[src/rtl/muldiv_pkg.sv]
// Shared definitions for the iterative RV32M multiply/divide unit:
// funct3 op encodings, FSM state type and op-decoding helpers.
package muldiv_pkg;

  typedef logic [2:0] op_t;

  localparam op_t OP_MUL    = 3'd0;
  localparam op_t OP_MULH   = 3'd1;
  localparam op_t OP_MULHSU = 3'd2;
  localparam op_t OP_MULHU  = 3'd3;
  localparam op_t OP_DIV    = 3'd4;
  localparam op_t OP_DIVU   = 3'd5;
  localparam op_t OP_REM    = 3'd6;
  localparam op_t OP_REMU   = 3'd7;

  typedef enum logic [2:0] {
    S_IDLE,
    S_PREP,
    S_RUN,
    S_FIX,
    S_DONE
  } state_t;

  function automatic logic is_div(input op_t op);
    return op[2];
  endfunction

  function automatic logic is_rem(input op_t op);
    return op[2] & op[1];
  endfunction

  // MUL returns the low half, which is sign-agnostic, so it is treated as unsigned.
  function automatic logic is_signed_a(input op_t op);
    return (op == OP_MULH) || (op == OP_MULHSU) || (op == OP_DIV) || (op == OP_REM);
  endfunction

  function automatic logic is_signed_b(input op_t op);
    return (op == OP_MULH) || (op == OP_DIV) || (op == OP_REM);
  endfunction

endpackage

[src/rtl/muldiv_if.sv]
// E-stage request/response bundle between the pipeline (master) and the
// multiply/divide unit (slave).
interface muldiv_if import muldiv_pkg::*; #(
  parameter int XLEN    = 32,
  parameter int RADDR_W = 5
) ();

  logic               start;
  op_t                op;
  logic [XLEN-1:0]    a;
  logic [XLEN-1:0]    b;
  logic [RADDR_W-1:0] rd_in;
  logic               flush;
  logic               busy;
  logic               stall;
  logic               done;
  logic [XLEN-1:0]    result;
  logic [RADDR_W-1:0] rd_out;

  modport master (
    output start, op, a, b, rd_in, flush,
    input  busy, stall, done, result, rd_out
  );

  modport slave (
    input  start, op, a, b, rd_in, flush,
    output busy, stall, done, result, rd_out
  );

endinterface

[src/rtl/muldiv_iter_core.sv]
// Shared datapath for the iterative multiply/divide: 2*XLEN shift register,
// one XLEN+1 adder/subtractor and the bit counter. mode=0 shift-add, mode=1 restoring divide.
module muldiv_iter_core #(
  parameter int XLEN = 32
) (
  input  logic              clk,
  input  logic              reset,
  input  logic              load,
  input  logic              step,
  input  logic              mode,
  input  logic [XLEN-1:0]   op_a,
  input  logic [XLEN-1:0]   op_b,
  output logic [2*XLEN-1:0] acc,
  output logic              last
);

  localparam int CNT_W = $clog2(XLEN);

  logic [XLEN-1:0]  operand;
  logic [CNT_W-1:0] count;
  logic [XLEN-1:0]  hi;
  logic [XLEN-1:0]  lo;
  logic [XLEN:0]    shifted;
  logic [XLEN:0]    sum;

  assign hi = acc[2*XLEN-1:XLEN];
  assign lo = acc[XLEN-1:0];

  // Divide shifts the next dividend bit into the partial remainder before subtracting.
  assign shifted = mode ? {hi, lo[XLEN-1]} : {1'b0, hi};
  assign sum     = mode ? (shifted - {1'b0, operand}) : (shifted + {1'b0, operand});
  assign last    = (count == CNT_W'(XLEN - 1));

  always_ff @(posedge clk or negedge reset) begin
    if (!reset) begin
      acc     <= '0;
      operand <= '0;
      count   <= '0;
    end else if (load) begin
      acc     <= {{XLEN{1'b0}}, op_a};
      operand <= op_b;
      count   <= '0;
    end else if (step) begin
      count <= count + CNT_W'(1);
      if (mode) begin
        // sum[XLEN] is the borrow: restore by keeping the un-subtracted value.
        if (sum[XLEN])
          acc <= {shifted[XLEN-1:0], lo[XLEN-2:0], 1'b0};
        else
          acc <= {sum[XLEN-1:0], lo[XLEN-2:0], 1'b1};
      end else begin
        if (lo[0])
          acc <= {sum, lo[XLEN-1:1]};
        else
          acc <= {1'b0, hi, lo[XLEN-1:1]};
      end
    end
  end

endmodule

[src/rtl/muldiv_unit.sv]
// Iterative RV32M multiply/divide unit for the E stage: FSM, operand latching, sign handling
// and special cases. Optional MULDIV_FAST_MUL_EN gives MUL* ops a combinational multiplier.
module muldiv_unit import muldiv_pkg::*; #(
  parameter int XLEN    = 32,
  parameter int RADDR_W = 5
) (
  input logic     clk,
  input logic     reset,
  muldiv_if.slave bus
);

  localparam logic [XLEN-1:0] MIN_NEG = {1'b1, {(XLEN-1){1'b0}}};

  state_t             state;
  op_t                op_q;
  logic [XLEN-1:0]    a_q;
  logic [XLEN-1:0]    b_q;
  logic [RADDR_W-1:0] rd_q;
  logic               busy_q;
  logic               done_q;
  logic [XLEN-1:0]    result_q;
  logic [RADDR_W-1:0] rd_out_q;

  logic               neg_a;
  logic               neg_b;
  logic               neg_res;
  logic [XLEN-1:0]    abs_a;
  logic [XLEN-1:0]    abs_b;
  logic               b_zero;
  logic               overflow;
  logic               special;
  logic [XLEN-1:0]    special_val;
  logic [2*XLEN-1:0]  acc;
  logic               last;
  logic [2*XLEN-1:0]  mul_prod;
  logic [XLEN-1:0]    div_sel;
  logic [XLEN-1:0]    fix_val;

  assign neg_a    = is_signed_a(op_q) & a_q[XLEN-1];
  assign neg_b    = is_signed_b(op_q) & b_q[XLEN-1];
  assign abs_a    = neg_a ? -a_q : a_q;
  assign abs_b    = neg_b ? -b_q : b_q;
  // The remainder follows the dividend; quotients and products follow both signs.
  assign neg_res  = is_rem(op_q) ? neg_a : (neg_a ^ neg_b);

  assign b_zero      = (b_q == '0);
  assign overflow    = ((op_q == OP_DIV) || (op_q == OP_REM)) && (a_q == MIN_NEG) && (b_q == '1);
  assign special     = is_div(op_q) && (b_zero || overflow);
  assign special_val = b_zero ? (is_rem(op_q) ? a_q : '1)
                              : (is_rem(op_q) ? '0 : MIN_NEG);

`ifdef MULDIV_FAST_MUL_EN
  logic [2*XLEN-1:0] ext_a;
  logic [2*XLEN-1:0] ext_b;
  assign ext_a    = {{XLEN{neg_a}}, a_q};
  assign ext_b    = {{XLEN{neg_b}}, b_q};
  assign mul_prod = ext_a * ext_b;
`else
  assign mul_prod = neg_res ? -acc : acc;
`endif

  assign div_sel = is_rem(op_q) ? acc[2*XLEN-1:XLEN] : acc[XLEN-1:0];
  assign fix_val = is_div(op_q) ? (neg_res ? -div_sel : div_sel)
                                : ((op_q == OP_MUL) ? mul_prod[XLEN-1:0] : mul_prod[2*XLEN-1:XLEN]);

  muldiv_iter_core #(.XLEN(XLEN)) u_core (
    .clk   (clk),
    .reset (reset),
    .load  (state == S_PREP),
    .step  ((state == S_RUN) && !bus.flush),
    .mode  (is_div(op_q)),
    .op_a  (abs_a),
    .op_b  (abs_b),
    .acc   (acc),
    .last  (last)
  );

  always_ff @(posedge clk or negedge reset) begin
    if (!reset) begin
      state    <= S_IDLE;
      op_q     <= OP_MUL;
      a_q      <= '0;
      b_q      <= '0;
      rd_q     <= '0;
      busy_q   <= 1'b0;
      done_q   <= 1'b0;
      result_q <= '0;
      rd_out_q <= '0;
    end else begin
      done_q <= 1'b0;
      case (state)
        S_IDLE: begin
          if (bus.start && !bus.flush) begin
            op_q   <= bus.op;
            a_q    <= bus.a;
            b_q    <= bus.b;
            rd_q   <= bus.rd_in;
            busy_q <= 1'b1;
`ifdef MULDIV_FAST_MUL_EN
            state  <= is_div(bus.op) ? S_PREP : S_FIX;
`else
            state  <= S_PREP;
`endif
          end
        end
        S_PREP: begin
          if (bus.flush) begin
            state  <= S_IDLE;
            busy_q <= 1'b0;
          end else if (special) begin
            result_q <= special_val;
            rd_out_q <= rd_q;
            done_q   <= 1'b1;
            busy_q   <= 1'b0;
            state    <= S_DONE;
          end else begin
            state <= S_RUN;
          end
        end
        S_RUN: begin
          if (bus.flush) begin
            state  <= S_IDLE;
            busy_q <= 1'b0;
          end else if (last) begin
            state <= S_FIX;
          end
        end
        S_FIX: begin
          if (bus.flush) begin
            state  <= S_IDLE;
            busy_q <= 1'b0;
          end else begin
            result_q <= fix_val;
            rd_out_q <= rd_q;
            done_q   <= 1'b1;
            busy_q   <= 1'b0;
            state    <= S_DONE;
          end
        end
        S_DONE: begin
          // start is still the completed instruction here, so it is never re-accepted.
          state <= S_IDLE;
        end
        default: begin
          state  <= S_IDLE;
          busy_q <= 1'b0;
        end
      endcase
    end
  end

  assign bus.busy   = busy_q;
  assign bus.done   = done_q;
  assign bus.result = result_q;
  assign bus.rd_out = rd_out_q;
  assign bus.stall  = (bus.start && (state == S_IDLE)) || busy_q;

endmodule

[src/flat_wrapper.sv]
// flat-port wrapper written by rule: the top's interface ports become plain ports
module muldiv_unit_flat import muldiv_pkg::*;
#(
  parameter int XLEN    = 32,
  parameter int RADDR_W = 5
)
  (clk, reset, bus_start, bus_op, bus_a, bus_b, bus_rd_in, bus_flush, bus_busy, bus_stall, bus_done, bus_result, bus_rd_out);
  muldiv_if #(.XLEN(XLEN), .RADDR_W(RADDR_W)) bus_i ();
  input logic clk;
  input logic reset;
  input wire logic [$bits(bus_i.start)-1:0] bus_start;
  input wire logic [$bits(bus_i.op)-1:0] bus_op;
  input wire logic [$bits(bus_i.a)-1:0] bus_a;
  input wire logic [$bits(bus_i.b)-1:0] bus_b;
  input wire logic [$bits(bus_i.rd_in)-1:0] bus_rd_in;
  input wire logic [$bits(bus_i.flush)-1:0] bus_flush;
  output wire logic [$bits(bus_i.busy)-1:0] bus_busy;
  output wire logic [$bits(bus_i.stall)-1:0] bus_stall;
  output wire logic [$bits(bus_i.done)-1:0] bus_done;
  output wire logic [$bits(bus_i.result)-1:0] bus_result;
  output wire logic [$bits(bus_i.rd_out)-1:0] bus_rd_out;
  assign bus_i.start = bus_start;
  assign bus_i.op = bus_op;
  assign bus_i.a = bus_a;
  assign bus_i.b = bus_b;
  assign bus_i.rd_in = bus_rd_in;
  assign bus_i.flush = bus_flush;
  assign bus_busy = bus_i.busy;
  assign bus_stall = bus_i.stall;
  assign bus_done = bus_i.done;
  assign bus_result = bus_i.result;
  assign bus_rd_out = bus_i.rd_out;
  muldiv_unit #(.XLEN(XLEN), .RADDR_W(RADDR_W)) u_core (.clk(clk), .reset(reset), .bus(bus_i));
endmodule
[config.mk]
export PLATFORM = ihp-sg13g2
export DESIGN_NAME = muldiv_unit_flat
export DESIGN_NICKNAME = d
export VERILOG_FILES = /design/src/rtl/muldiv_pkg.sv /design/src/rtl/muldiv_if.sv /design/src/rtl/muldiv_iter_core.sv /design/src/rtl/muldiv_unit.sv /design/src/flat_wrapper.sv
export SDC_FILE = /design/constraint.sdc
export NUM_CORES = 1
export LEC_CHECK = 0
export BUFFER_PORTS_ARGS = -buffer_cell sg13g2_buf_4
export CORE_ASPECT_RATIO = 2
export CORE_MARGIN = 20
export CORE_UTILIZATION = 25
export CTS_BUF_LIST = sg13g2_buf_2
export DETAILED_ROUTE_END_ITERATION = 16
export PLACE_DENSITY = 0.5
export REMOVE_ABC_BUFFERS = 1
export SLEW_MARGIN = 20
export SYNTH_ARGS = -nofsm -noshare
export SYNTH_HDL_FRONTEND = slang
export SYNTH_SLANG_ARGS = --single-unit
[constraint.sdc]
create_clock -name clk -period 7.67 [get_ports clk]
set_input_delay 0.767 -clock clk [delete_from_list [all_inputs] [get_ports clk]]
set_output_delay 0.767 -clock clk [all_outputs]
set_load 0.01 [all_outputs]
==> results of run 1 <==
==> Yosys cell counts (2+ instances only) <==
library cell,instances,area share [%]
buf_2,67,1.7
nand2_2,3,0.092
a22oi_1,70,2.1
dfrbpq_1,215,30
nand2_1,254,5.2
o21ai_1,324,8.3
nand2b_2,3,0.12
nand4_1,32,0.98
and2_1,61,1.6
nand2b_1,44,1.1
inv_1,98,1.5
nor4_2,12,0.74
nand3_1,44,1.1
nor2_1,246,5.0
mux2_1,138,7.1
xor2_1,79,3.2
nor3_2,5,0.23
nor3_1,70,1.8
or2_1,20,0.51
nor2b_1,23,0.59
nor4_1,27,0.83
buf_4,39,1.6
nand3b_1,8,0.29
buf_8,6,0.40
or4_1,12,0.49
and4_1,2,0.082
and3_1,8,0.29
buf_1,265,5.4
a21oi_1,229,5.9
xnor2_1,184,7.5
a221oi_1,72,2.9
or3_1,13,0.47
a21o_1,24,0.86
==> critical path, stage by stage, from the launching register on <==
cell      delay (ns)
dfrbpq_1        0.24
or3_1           0.26
nor4_2          0.23
nand4_1         0.32
or2_1           0.21
nor4_2          0.17
nand2_1         0.13
nor2_1          0.20
nand2b_1        0.15
nor4_2          0.14
nand2b_1        0.17
nor4_1          0.74
nand4_1         0.44
a21oi_2         0.26
o21ai_1         0.39
buf_1           0.18
buf_1           0.19
buf_1           0.26
buf_1           0.21
nor2_1          0.10
a21oi_1         0.04
nand2_1         0.05
==> cell usage in the layout, fill, tap and decap left out, types with 5 or more instances in the layout <==
cell,Yosys,routed
or3_1,13,13
nand3_1,44,44
or2_1,20,20
o21ai_1,324,324
dfrbpq_1,215,215
nor4_1,27,27
inv_4,1,5
nor3_1,70,70
or4_1,12,12
inv_2,0,10
nand2b_1,44,44
a22oi_1,70,70
and3_1,8,8
a21o_1,24,24
a221oi_1,72,72
nand4_1,32,32
buf_1,265,285
xor2_1,79,79
nand2_1,254,254
nor2b_1,23,23
nor2_1,246,246
buf_2,67,57
inv_1,98,114
nor4_2,12,12
mux2_1,138,138
nor3_2,5,5
buf_4,39,115
nand3b_1,8,8
and2_1,61,61
a21oi_1,229,229
xnor2_1,184,184
==> layer usage <==
| layer | global-route usage, % | part of all wire (%) | vias up |
|---|---|---|---|
| Metal3 | 8.68 | 34 | 774 |
| Metal5 | 0 | 0.014 | - |
| Metal1 | - | - | 9499 |
| Metal2 | 21.2 | 58 | 9049 |
| Metal4 | 0.715 | 8.2 | 2 |
==> sequential cells by signal, indices dropped and copies added, names as in the netlist <==
register	count
u_core.a_q	32
u_core.state	3
u_core.b_q	32
u_core.bus.rd_out	5
u_core.op_q	3
u_core.u_core.operand	32
u_core.bus.busy	1
u_core.rd_q	5
u_core.bus.result	32
u_core.bus.done	1
u_core.u_core.acc	64
u_core.u_core.count	5
==> power breakdown <==
| part | internal (µW) | switching (µW) | total (µW) |
|---|---|---|---|
| Combinational | 1310 | 1870 | 3180 |
| Sequential | 1960 | 344 | 2300 |
| Clock | 164 | 325 | 495 |
==> cells by family (layout without fill, tap and decap cells) <==
logic type / count (synthesis) / count (layout) / share of synthesized area [%]
mux: 138 / 138 / 7.07
compound gates: 720 / 720 / 20.1
buf+inv: 476 / 586 / 10.7
xor+xnor: 263 / 263 / 10.8
flops: 215 / 215 / 29.7
simple gates: 889 / 889 / 21.6
==> area by class of cell <==
| class | count | area [µm²] |
|---|---|---|
| Fill cell | 10007 | 104000 |
| Multi-Input combinational cell | 2010 | 21100 |
| Sequential cell | 215 | 10500 |
| Timing Repair Buffer | 400 | 3740 |
| Inverter | 99 | 544 |
| Clock buffer | 57 | 517 |
| Clock inverter | 30 | 203 |
==> final timing paths <==
check	start	end	cells past startpoint	slack, ns
max	u_core.a_q[1]	u_core.bus.result[29]	21	2.46
min	u_core.bus.result[25]	u_core.bus.result[25]	2	0.30
max reg2reg	u_core.a_q[1]	u_core.bus.result[29]	21	2.46
min reg2reg	u_core.bus.result[25]	u_core.bus.result[25]	2	0.30
max in group asynchronous	reset	u_core.u_core.operand[2]	9	5.14
min in group asynchronous	reset	u_core.u_core.acc[58]	1	0.41
==> metrics by stage <==
step / instance area [µm²] / worst slack (ns) / util (%) / power, µW / cells
floorplan: 32200 / 0.601 / - / 4540 / 2324
global placement: 35900 / 2.36 / 25.5 / 5510 / 2724
detailed placement: 35900 / 2.36 / 25.5 / 5490 / 2724
CTS: 36700 / 2.33 / 26.1 / 5990 / 2811
global route: 36700 / 1.88 / 26.1 / 6430 / 2811
finish: 36700 / 2.46 / 26.1 / 5980 / 2811
==> impl_metrics.yaml, run 1 <==
status:
  status: "completed"
timing:
  slew_violations: 0
  max_slew_margin_pct: 63.0
  finClkSkew_ns: 0.0660
  setup_tns_ns: 0
  setup_viol: 0
  rsz0062_at_grt: "false"
  hold_viol_final: 0
  drv_fanout: 0
  fmax_ghz: 0.192
  min_period_ns: 5.21
  tightest_slew_ns: 0.927
  post-route-period-util_pct: 67.9
  hold_slack_ns: 0.296
routing:
  wl_per_cell_um: 35.2
  dr_wl_metal4_mm: 8.08
  via_per_inst: 6.87
  num_vias: 19324
  first_pass_iters: 4
  wl_metal2_mm: 57.3
  ant_nets: 0
  routed-wl-metal3_mm: 33.4
  drc: 0
  wirelength_mm: 98.8
  drtIter0Drc: 1635
yosys:
  ys_types: 37
  syn-instance-count: 2701
  ys_seq_area_share_pct: 29.7
  avgSynthCellArea_um2: 13.1
  synth_ff_type: "dfrbpq_1"
  ys_ff_latch: 215
  ys_warn_count: 1
  syn_area_um2: 35400
global_route:
  antenna_found_initial: 1
  grt-ovfl-total: 0
  grt_max_degree: 9
  grt_pass1_wl_mm: 144
  grt_util_all_layers_pct: 7.29
  grt_pass1_vias: 18338
clock_network:
  clockBufferDepth: 3
  cts_buffers: 57
  cts_setup_buffers: 0
  clkLatencyLatePin_ns: 0.60
  cts_hold_buf: 0
  cts_tree: "built"
  post_cts_resized: 0
  numClockSinks: 215
  root_buffer: "buf_2"
  h-tree-depth: 3
  clk_pin_slew_ns: 0.07
worst_hold_path:
  min_path_type: "register to register"
placed_design:
  numPortBuffers: 115
  finalWeightedCongestion: 0.494
  dpl.hpwl_mm: 81.2
layout:
  antenna_cells: 0
  synthToLayoutAreaGrowth_pct: 3.44
  drive_above_1_share_pct: 7.58
  nets: 2859
worst_setup_path:
  critPathMaxFanout: 8
  worstSetupPathType: "register to register"
  worstSetupEndpointType: "register"
  cp.required_ns: 8.11
  startpoint_type: "register"
  crit_arrival_ns: 5.65
floorplan:
  taps: 0
  die_w_um: 306
  rows: 140
  initial_core_util_pct: 25.2
  fp.dieH_um: 572
  design.portCount: 116
  die-area_um2: 175000
  coreArea_um2: 141000
power_and_ir_drop:
  ir_drop_mv: 5.06
  p_leak_uw: 6.58
  power_density_nw_per_um2: 163
flow_run:
  cap_violations: 0
Note: power is estimated with default switching activity, not from simulation.
==> run 2, diff against run 1 <==
ABC_AREA = 1   (was default)
PLACE_DENSITY = 0.52   (was 0.5)
clock period = 4.35 ns   (was 7.67 ns; I/O delays follow)
==> run 2 against run 1 <==
- synthesized cell count down 8.1%
- fmax rose by 32%
- non-clock buffer count increased by 35
- final area fell by 7.7%
- synthesized area fell by 13%
==> impl_metrics.yaml, run 2 <==
status:
  status: "completed"
routing:
  num_vias: 17121
  via_per_inst: 6.12
  wirelength_mm: 77.8
  wl_per_cell_um: 27.8
  first_pass_iters: 5
  drtIter0Drc: 1007
  drc: 0
  ant_nets: 0
worst_setup_path:
  worstSetupPathType: "register to register"
  startpoint_type: "register"
  critPathMaxFanout: 8
  cp.required_ns: 4.76
  worstSetupEndpointType: "register"
  worstSetupStartpoint: "u_core.op_q[2]"
  crit_arrival_ns: 4.36
  cp_slowest_stage_delay_ns: 0.24
  cpMostUsedCell: "nand2_1"
  r2r_start: "u_core.op_q[2]"
  slowest_stage: "dfrbpq_2"
clock_network:
  root_buffer: "buf_2"
  h-tree-depth: 3
  clkLatencyLatePin_ns: 0.52
  clockBufferDepth: 3
  numClockSinks: 215
  clk_pin_slew_ns: 0.09
  cts_tree: "built"
  cts_buffers: 55
timing:
  finClkSkew_ns: 0.0460
  slew_violations: 0
  max_slew_margin_pct: 71.9
  rsz0062_at_grt: "false"
  post-route-period-util_pct: 90.9
  fmax_ghz: 0.253
  tightest_slew_ns: 0.704
  min_period_ns: 3.96
  hold_viol_final: 0
  drv_fanout: 0
  hold_slack_ns: 0.0884
  setup_viol: 0
yosys:
  synth.largest_area_cell: "dfrbpq_1"
  synth_common_cells: "476 x nand2_1, 307 x a21oi_1, 258 x o21ai_1"
  avgSynthCellArea_um2: 12.5
  synthTopCellsByArea: "dfrbpq_1 34%, nand2_1 11%, a21oi_1 9.0%, o21ai_1 7.5%, nor2_1 5.4%"
  ys_warn_count: 1
  ys_seq_area_share_pct: 34.0
  ys_ff_latch: 215
  syn_area_um2: 31000
  syn-instance-count: 2482
  ys_types: 35
  synth_ff_type: "dfrbpq_1"
  yosysMostFrequentCell: "nand2_1"
  synth_top_area_share_pct: 34.0
global_route:
  antenna_found_initial: 1
  grt_pass1_vias: 15818
  grt_util_all_layers_pct: 6.44
  grt_max_degree: 9
  grt-ovfl-total: 0
  grt_pass1_wl_mm: 115
placed_design:
  place_area_um2: 32100
  numPortBuffers: 115
  finalWeightedCongestion: 0.497
  dpl.hpwl_mm: 64.5
layout:
  final_cell_mix: "474 x nand2_1, 307 x a21oi_1, 258 x o21ai_1"
  regMostFlops: "u_core.u_core.acc"
  final_common_cell: "nand2_1"
  antenna_cells: 0
  nets: 2845
  largest_reg_flops: 64
  final_area_um2: 33800
  synthToLayoutAreaGrowth_pct: 9.12
  drive_above_1_share_pct: 10.6
  fin_util_pct: 27.5
floorplan:
  coreArea_um2: 123000
  taps: 0
  rows: 131
  initial_core_util_pct: 25.2
  design.portCount: 116
  die-area_um2: 156000
  die_w_um: 289
  fp.dieH_um: 538
worst_hold_path:
  min_from: "bus_b[17]"
  min_path_type: "input pin to register"
power_and_ir_drop:
  ir_drop_mv: 20.0
  p_leak_uw: 5.66
  power_density_nw_per_um2: 347
flow_run:
  cap_violations: 0
[run 2: timing repair]
action | CTS | global route
endpoints found under the setup margin | 0 | 74
hold buffers | 0 | 49
setup buffers | 0 | 24
resized for setup | 0 | 16
hold endpoints to repair | 0 | 49
[run 2: cell families after synthesis]
kind of cell	after synthesis	synth area share (%)
mux	30	1.76
flops	215	34.0
buf+inv	446	12.4
xor+xnor	109	5.10
simple gates	1030	27.0
compound gates	652	19.8
[run 2: power by group]
part	switching [µW]	internal [µW]
clock network	523	285
registers	552	3830
logic	4110	2460
total	5180	6570
[run 2: per-layer routing]
layer / wire (µm) / global-route usage, % / vias up
Metal1: - / - / 8844
Metal2: 45300 / 18.7 / 7688
Metal3: 27800 / 8.14 / 587
Metal4: 4720 / 0.0359 / 2
Metal5: 14 / 0 / -
[run 2: worst max-delay path: cells and delay by family (launching register included)]
| family | cells | cell delay, ns |
|---|---|---|
| AOI/OAI and AO/OA | 4 | 0.46 |
| and+or+nand+nor | 29 | 2.80 |
| buffers and inverters | 3 | 0.31 |
| DFF | 1 | 0.24 |
[run 2: metrics by stage]
step / setup WS (ns) / instances / power, µW / TNS, ns
detailed placement: 0.223 / 2639 / 10900 / 0
floorplan: -1.57 / 2277 / 8880 / -95.46
CTS: 0.173 / 2725 / 11700 / 0
global placement: 0.173 / 2639 / 10900 / 0
finish: 0.394 / 2798 / 11800 / 0
global route: 0.00621 / 2798 / 12800 / 0
[run 2: final timing paths]
| kind | end | slack (ns) | cells past startpoint |
|---|---|---|---|
| setup / recovery | u_core.bus.result[31] | 0.39 | 36 |
| hold / removal | u_core.b_q[17] | 0.09 | 3 |
| setup reg to reg | u_core.bus.result[31] | 0.39 | 36 |
| hold reg to reg | u_core.bus.result[13] | 0.30 | 2 |
| max in group asynchronous | u_core.a_q[29] | 3.15 | 5 |
| min in group asynchronous | u_core.u_core.acc[2] | 0.29 | 2 |
[run 2: layout make-up]
class | instances | area [µm²]
Fill cell | 8773 | 89300
Multi-Input combinational cell | 1821 | 16700
Sequential cell | 215 | 10500
Timing Repair Buffer | 435 | 4580
Inverter | 241 | 1350
Clock buffer | 57 | 517
Clock inverter | 29 | 189
==> run 3, diff against run 2 <==
SYNTH_HIERARCHICAL = 1   (was default)
==> run 3 against run 2 <==
- flip-flop and latch count is the same
- die area shrank 3.8%
- hold slack gained 0.00089 ns
==> impl_metrics.yaml, run 3 <==
status:
  status: "completed"
routing:
  num_vias: 17054
  first_pass_iters: 5
  wirelength_mm: 76.7
  ant_nets: 0
  drtIter0Drc: 1164
  via_per_inst: 6.12
  wl_per_cell_um: 27.6
  drc: 0
layout:
  n_fill_cell: 8379
  antenna_cells: 0
  largest_reg_flops: 64
  drive_above_1_share_pct: 8.33
  nets: 2838
  regMostFlops: "u_core/u_core/acc"
  final_cell_mix: "483 x nand2_1, 300 x inv_1, 284 x o21ai_1"
  synthToLayoutAreaGrowth_pct: 12.0
  final_common_cell: "nand2_1"
timing:
  setup_viol: 0
  hold_viol_final: 0
  finClkSkew_ns: 0.0453
  slew_violations: 0
  tightest_slew_ns: 0.567
  fmax_ghz: 0.259
  setup_tns_ns: 0
  post-route-period-util_pct: 88.8
  min_period_ns: 3.86
  rsz0062_at_grt: "false"
  drv_fanout: 0
  max_slew_margin_pct: 77.4
worst_setup_path:
  cpMostUsedCell: "nor2_2"
  crit_arrival_ns: 4.24
  worstSetupStartpoint: "u_core/u_core/operand[1]"
  r2r_cells: 32
  r2r_start: "u_core/u_core/operand[1]"
  cp.required_ns: 4.73
  cp_slowest_stage_delay_ns: 0.22
  critPathMaxFanout: 8
  worstSetupEndpointType: "register"
  critPathCapture: "u_core/u_core/acc[39]"
  worstSetupPathType: "register to register"
  reg2reg_setup_slack_ns: 0.49
  r2r-end: "u_core/u_core/acc[39]"
  startpoint_type: "register"
  slowest_stage: "dfrbpq_1"
clock_network:
  h-tree-depth: 3
  clockBufferDepth: 3
  cts_buffers: 55
  cts_tree: "built"
  root_buffer: "buf_2"
  clk_pin_slew_ns: 0.07
  clkLatencyLatePin_ns: 0.54
  numClockSinks: 215
global_route:
  grt_pass1_vias: 16015
  grt-ovfl-total: 0
  grt_max_degree: 9
  antenna_found_initial: 2
  grt_util_all_layers_pct: 6.70
  grt_pass1_wl_mm: 115
yosys:
  syn_area_um2: 29700
  synthTopCellsByArea: "dfrbpq_1 35%, nand2_1 12%, o21ai_1 8.7%, a21oi_1 6.5%, nor2_1 5.9%"
  synth_common_cells: "483 x nand2_1, 288 x inv_1, 284 x o21ai_1"
  ys_types: 32
  synth.largest_area_cell: "dfrbpq_1"
  ys_ff_latch: 215
  synth_ff_type: "dfrbpq_1"
  synth_top_area_share_pct: 35.5
  ys_seq_area_share_pct: 35.5
  ys_warn_count: 5
  avgSynthCellArea_um2: 12.1
  syn-instance-count: 2450
  yosysMostFrequentCell: "nand2_1"
placed_design:
  numPortBuffers: 115
  finalWeightedCongestion: 0.497
  dpl.hpwl_mm: 64.0
floorplan:
  initial_core_util_pct: 25.2
  fp.dieH_um: 528
  taps: 0
  die-area_um2: 150000
  die_w_um: 284
  design.portCount: 116
  rows: 128
  coreArea_um2: 118000
worst_hold_path:
  min_path_type: "input pin to register"
flow_run:
  cap_violations: 0
-- run 3: cell types whose count changed in the layout (fill, tap and decap cells not counted), sizes merged, moves of 13 or more --
cell and delta:
a21o -21, dlygate4sd3 -14, and2 +16, a21oi -95
xnor2 +16, nand2b +25, inv +42, a22oi +13
buf -39, o21ai +26, nand4 +27
-- run 3: cell type report --
cell class                      instances  area (µm²)  area share [%]
Timing Repair Buffer                  382        3950            11.9
Inverter                              289        1570            4.73
Multi-Input combinational cell       1819       16500            49.7
Clock buffer                           57         517            1.55
Clock inverter                         23         156           0.469
Sequential cell                       215       10500            31.7
-- run 3: repair_timing --
item,CTS,global route
setup buffers,0,5
gates resized for setup,0,3
setup endpoints to repair,0,30
endpoints found under the hold margin,0,35
hold buffers,0,35
-- run 3: worst min path at each step --
stage | start | to | slack, ns | depth (start not counted)
after detailed placement | u_core/rd_q[0] | u_core/bus.rd_out[0] | 0.28 | 2
after global placement | u_core/rd_q[3] | u_core/bus.rd_out[3] | 0.28 | 2
after CTS | bus_rd_in[4] | u_core/rd_q[4] | 0.04 | 3
after floorplan | u_core/rd_q[0] | u_core/rd_q[0] | 0.27 | 2
after global routing | bus_a[23] | u_core/a_q[23] | 0.0006 | 2
final | bus_b[3] | u_core/b_q[3] | 0.09 | 3
-- run 3: per-stage QoR --
| step | cell area, µm² | setup slack, ns | hold slack [ns] | instances | utilization (%) |
|---|---|---|---|---|---|
| 3_3_place_gp | 32000 | 0.426 | 0.278 | 2665 | 27.2 |
| 6_report | 33300 | 0.486 | 0.0893 | 2785 | 28.3 |
| 2_1_floorplan | 28600 | -1.59 | 0.269 | 2323 | - |
| 4_1_cts | 32700 | 0.294 | 0.0418 | 2745 | 27.7 |
| 5_1_grt | 33300 | 0.0126 | 0.000642 | 2785 | 28.3 |
| 3_5_place_dp | 32000 | 0.351 | 0.284 | 2665 | 27.2 |
-- run 3: logic make-up (layout without fill, tap and decap cells) --
logic type / count (synthesis) / count (layout) / share of synthesized area (%)
compound gates: 576 / 576 / 18.1
xor+xnor: 124 / 124 / 6.06
buf+inv: 416 / 751 / 8.89
flops: 215 / 215 / 35.5
mux: 24 / 24 / 1.47
simple gates: 1095 / 1095 / 30.0
-- run 3: critical path: cells and delay by family (launching register included) --
| kind | cells | cell delay [ns] |
|---|---|---|
| AND/OR/NAND/NOR | 23 | 2.49 |
| AO/OA/AOI/OAI | 5 | 0.54 |
| buffers and inverters | 3 | 0.37 |
| flip-flops | 1 | 0.22 |
| XOR/XNOR | 1 | 0.11 |
-- run 3: metal layers --
metal / wire length [µm] / track usage (%)
Metal4: 5560 / 0.290
Metal2: 45100 / 19.7
Metal3: 26100 / 8.08
Metal5: 16 / 0
Power of run 3 is not shown: default switching activity piles up to over one toggle a cycle in this logic, so the estimate is an artifact.
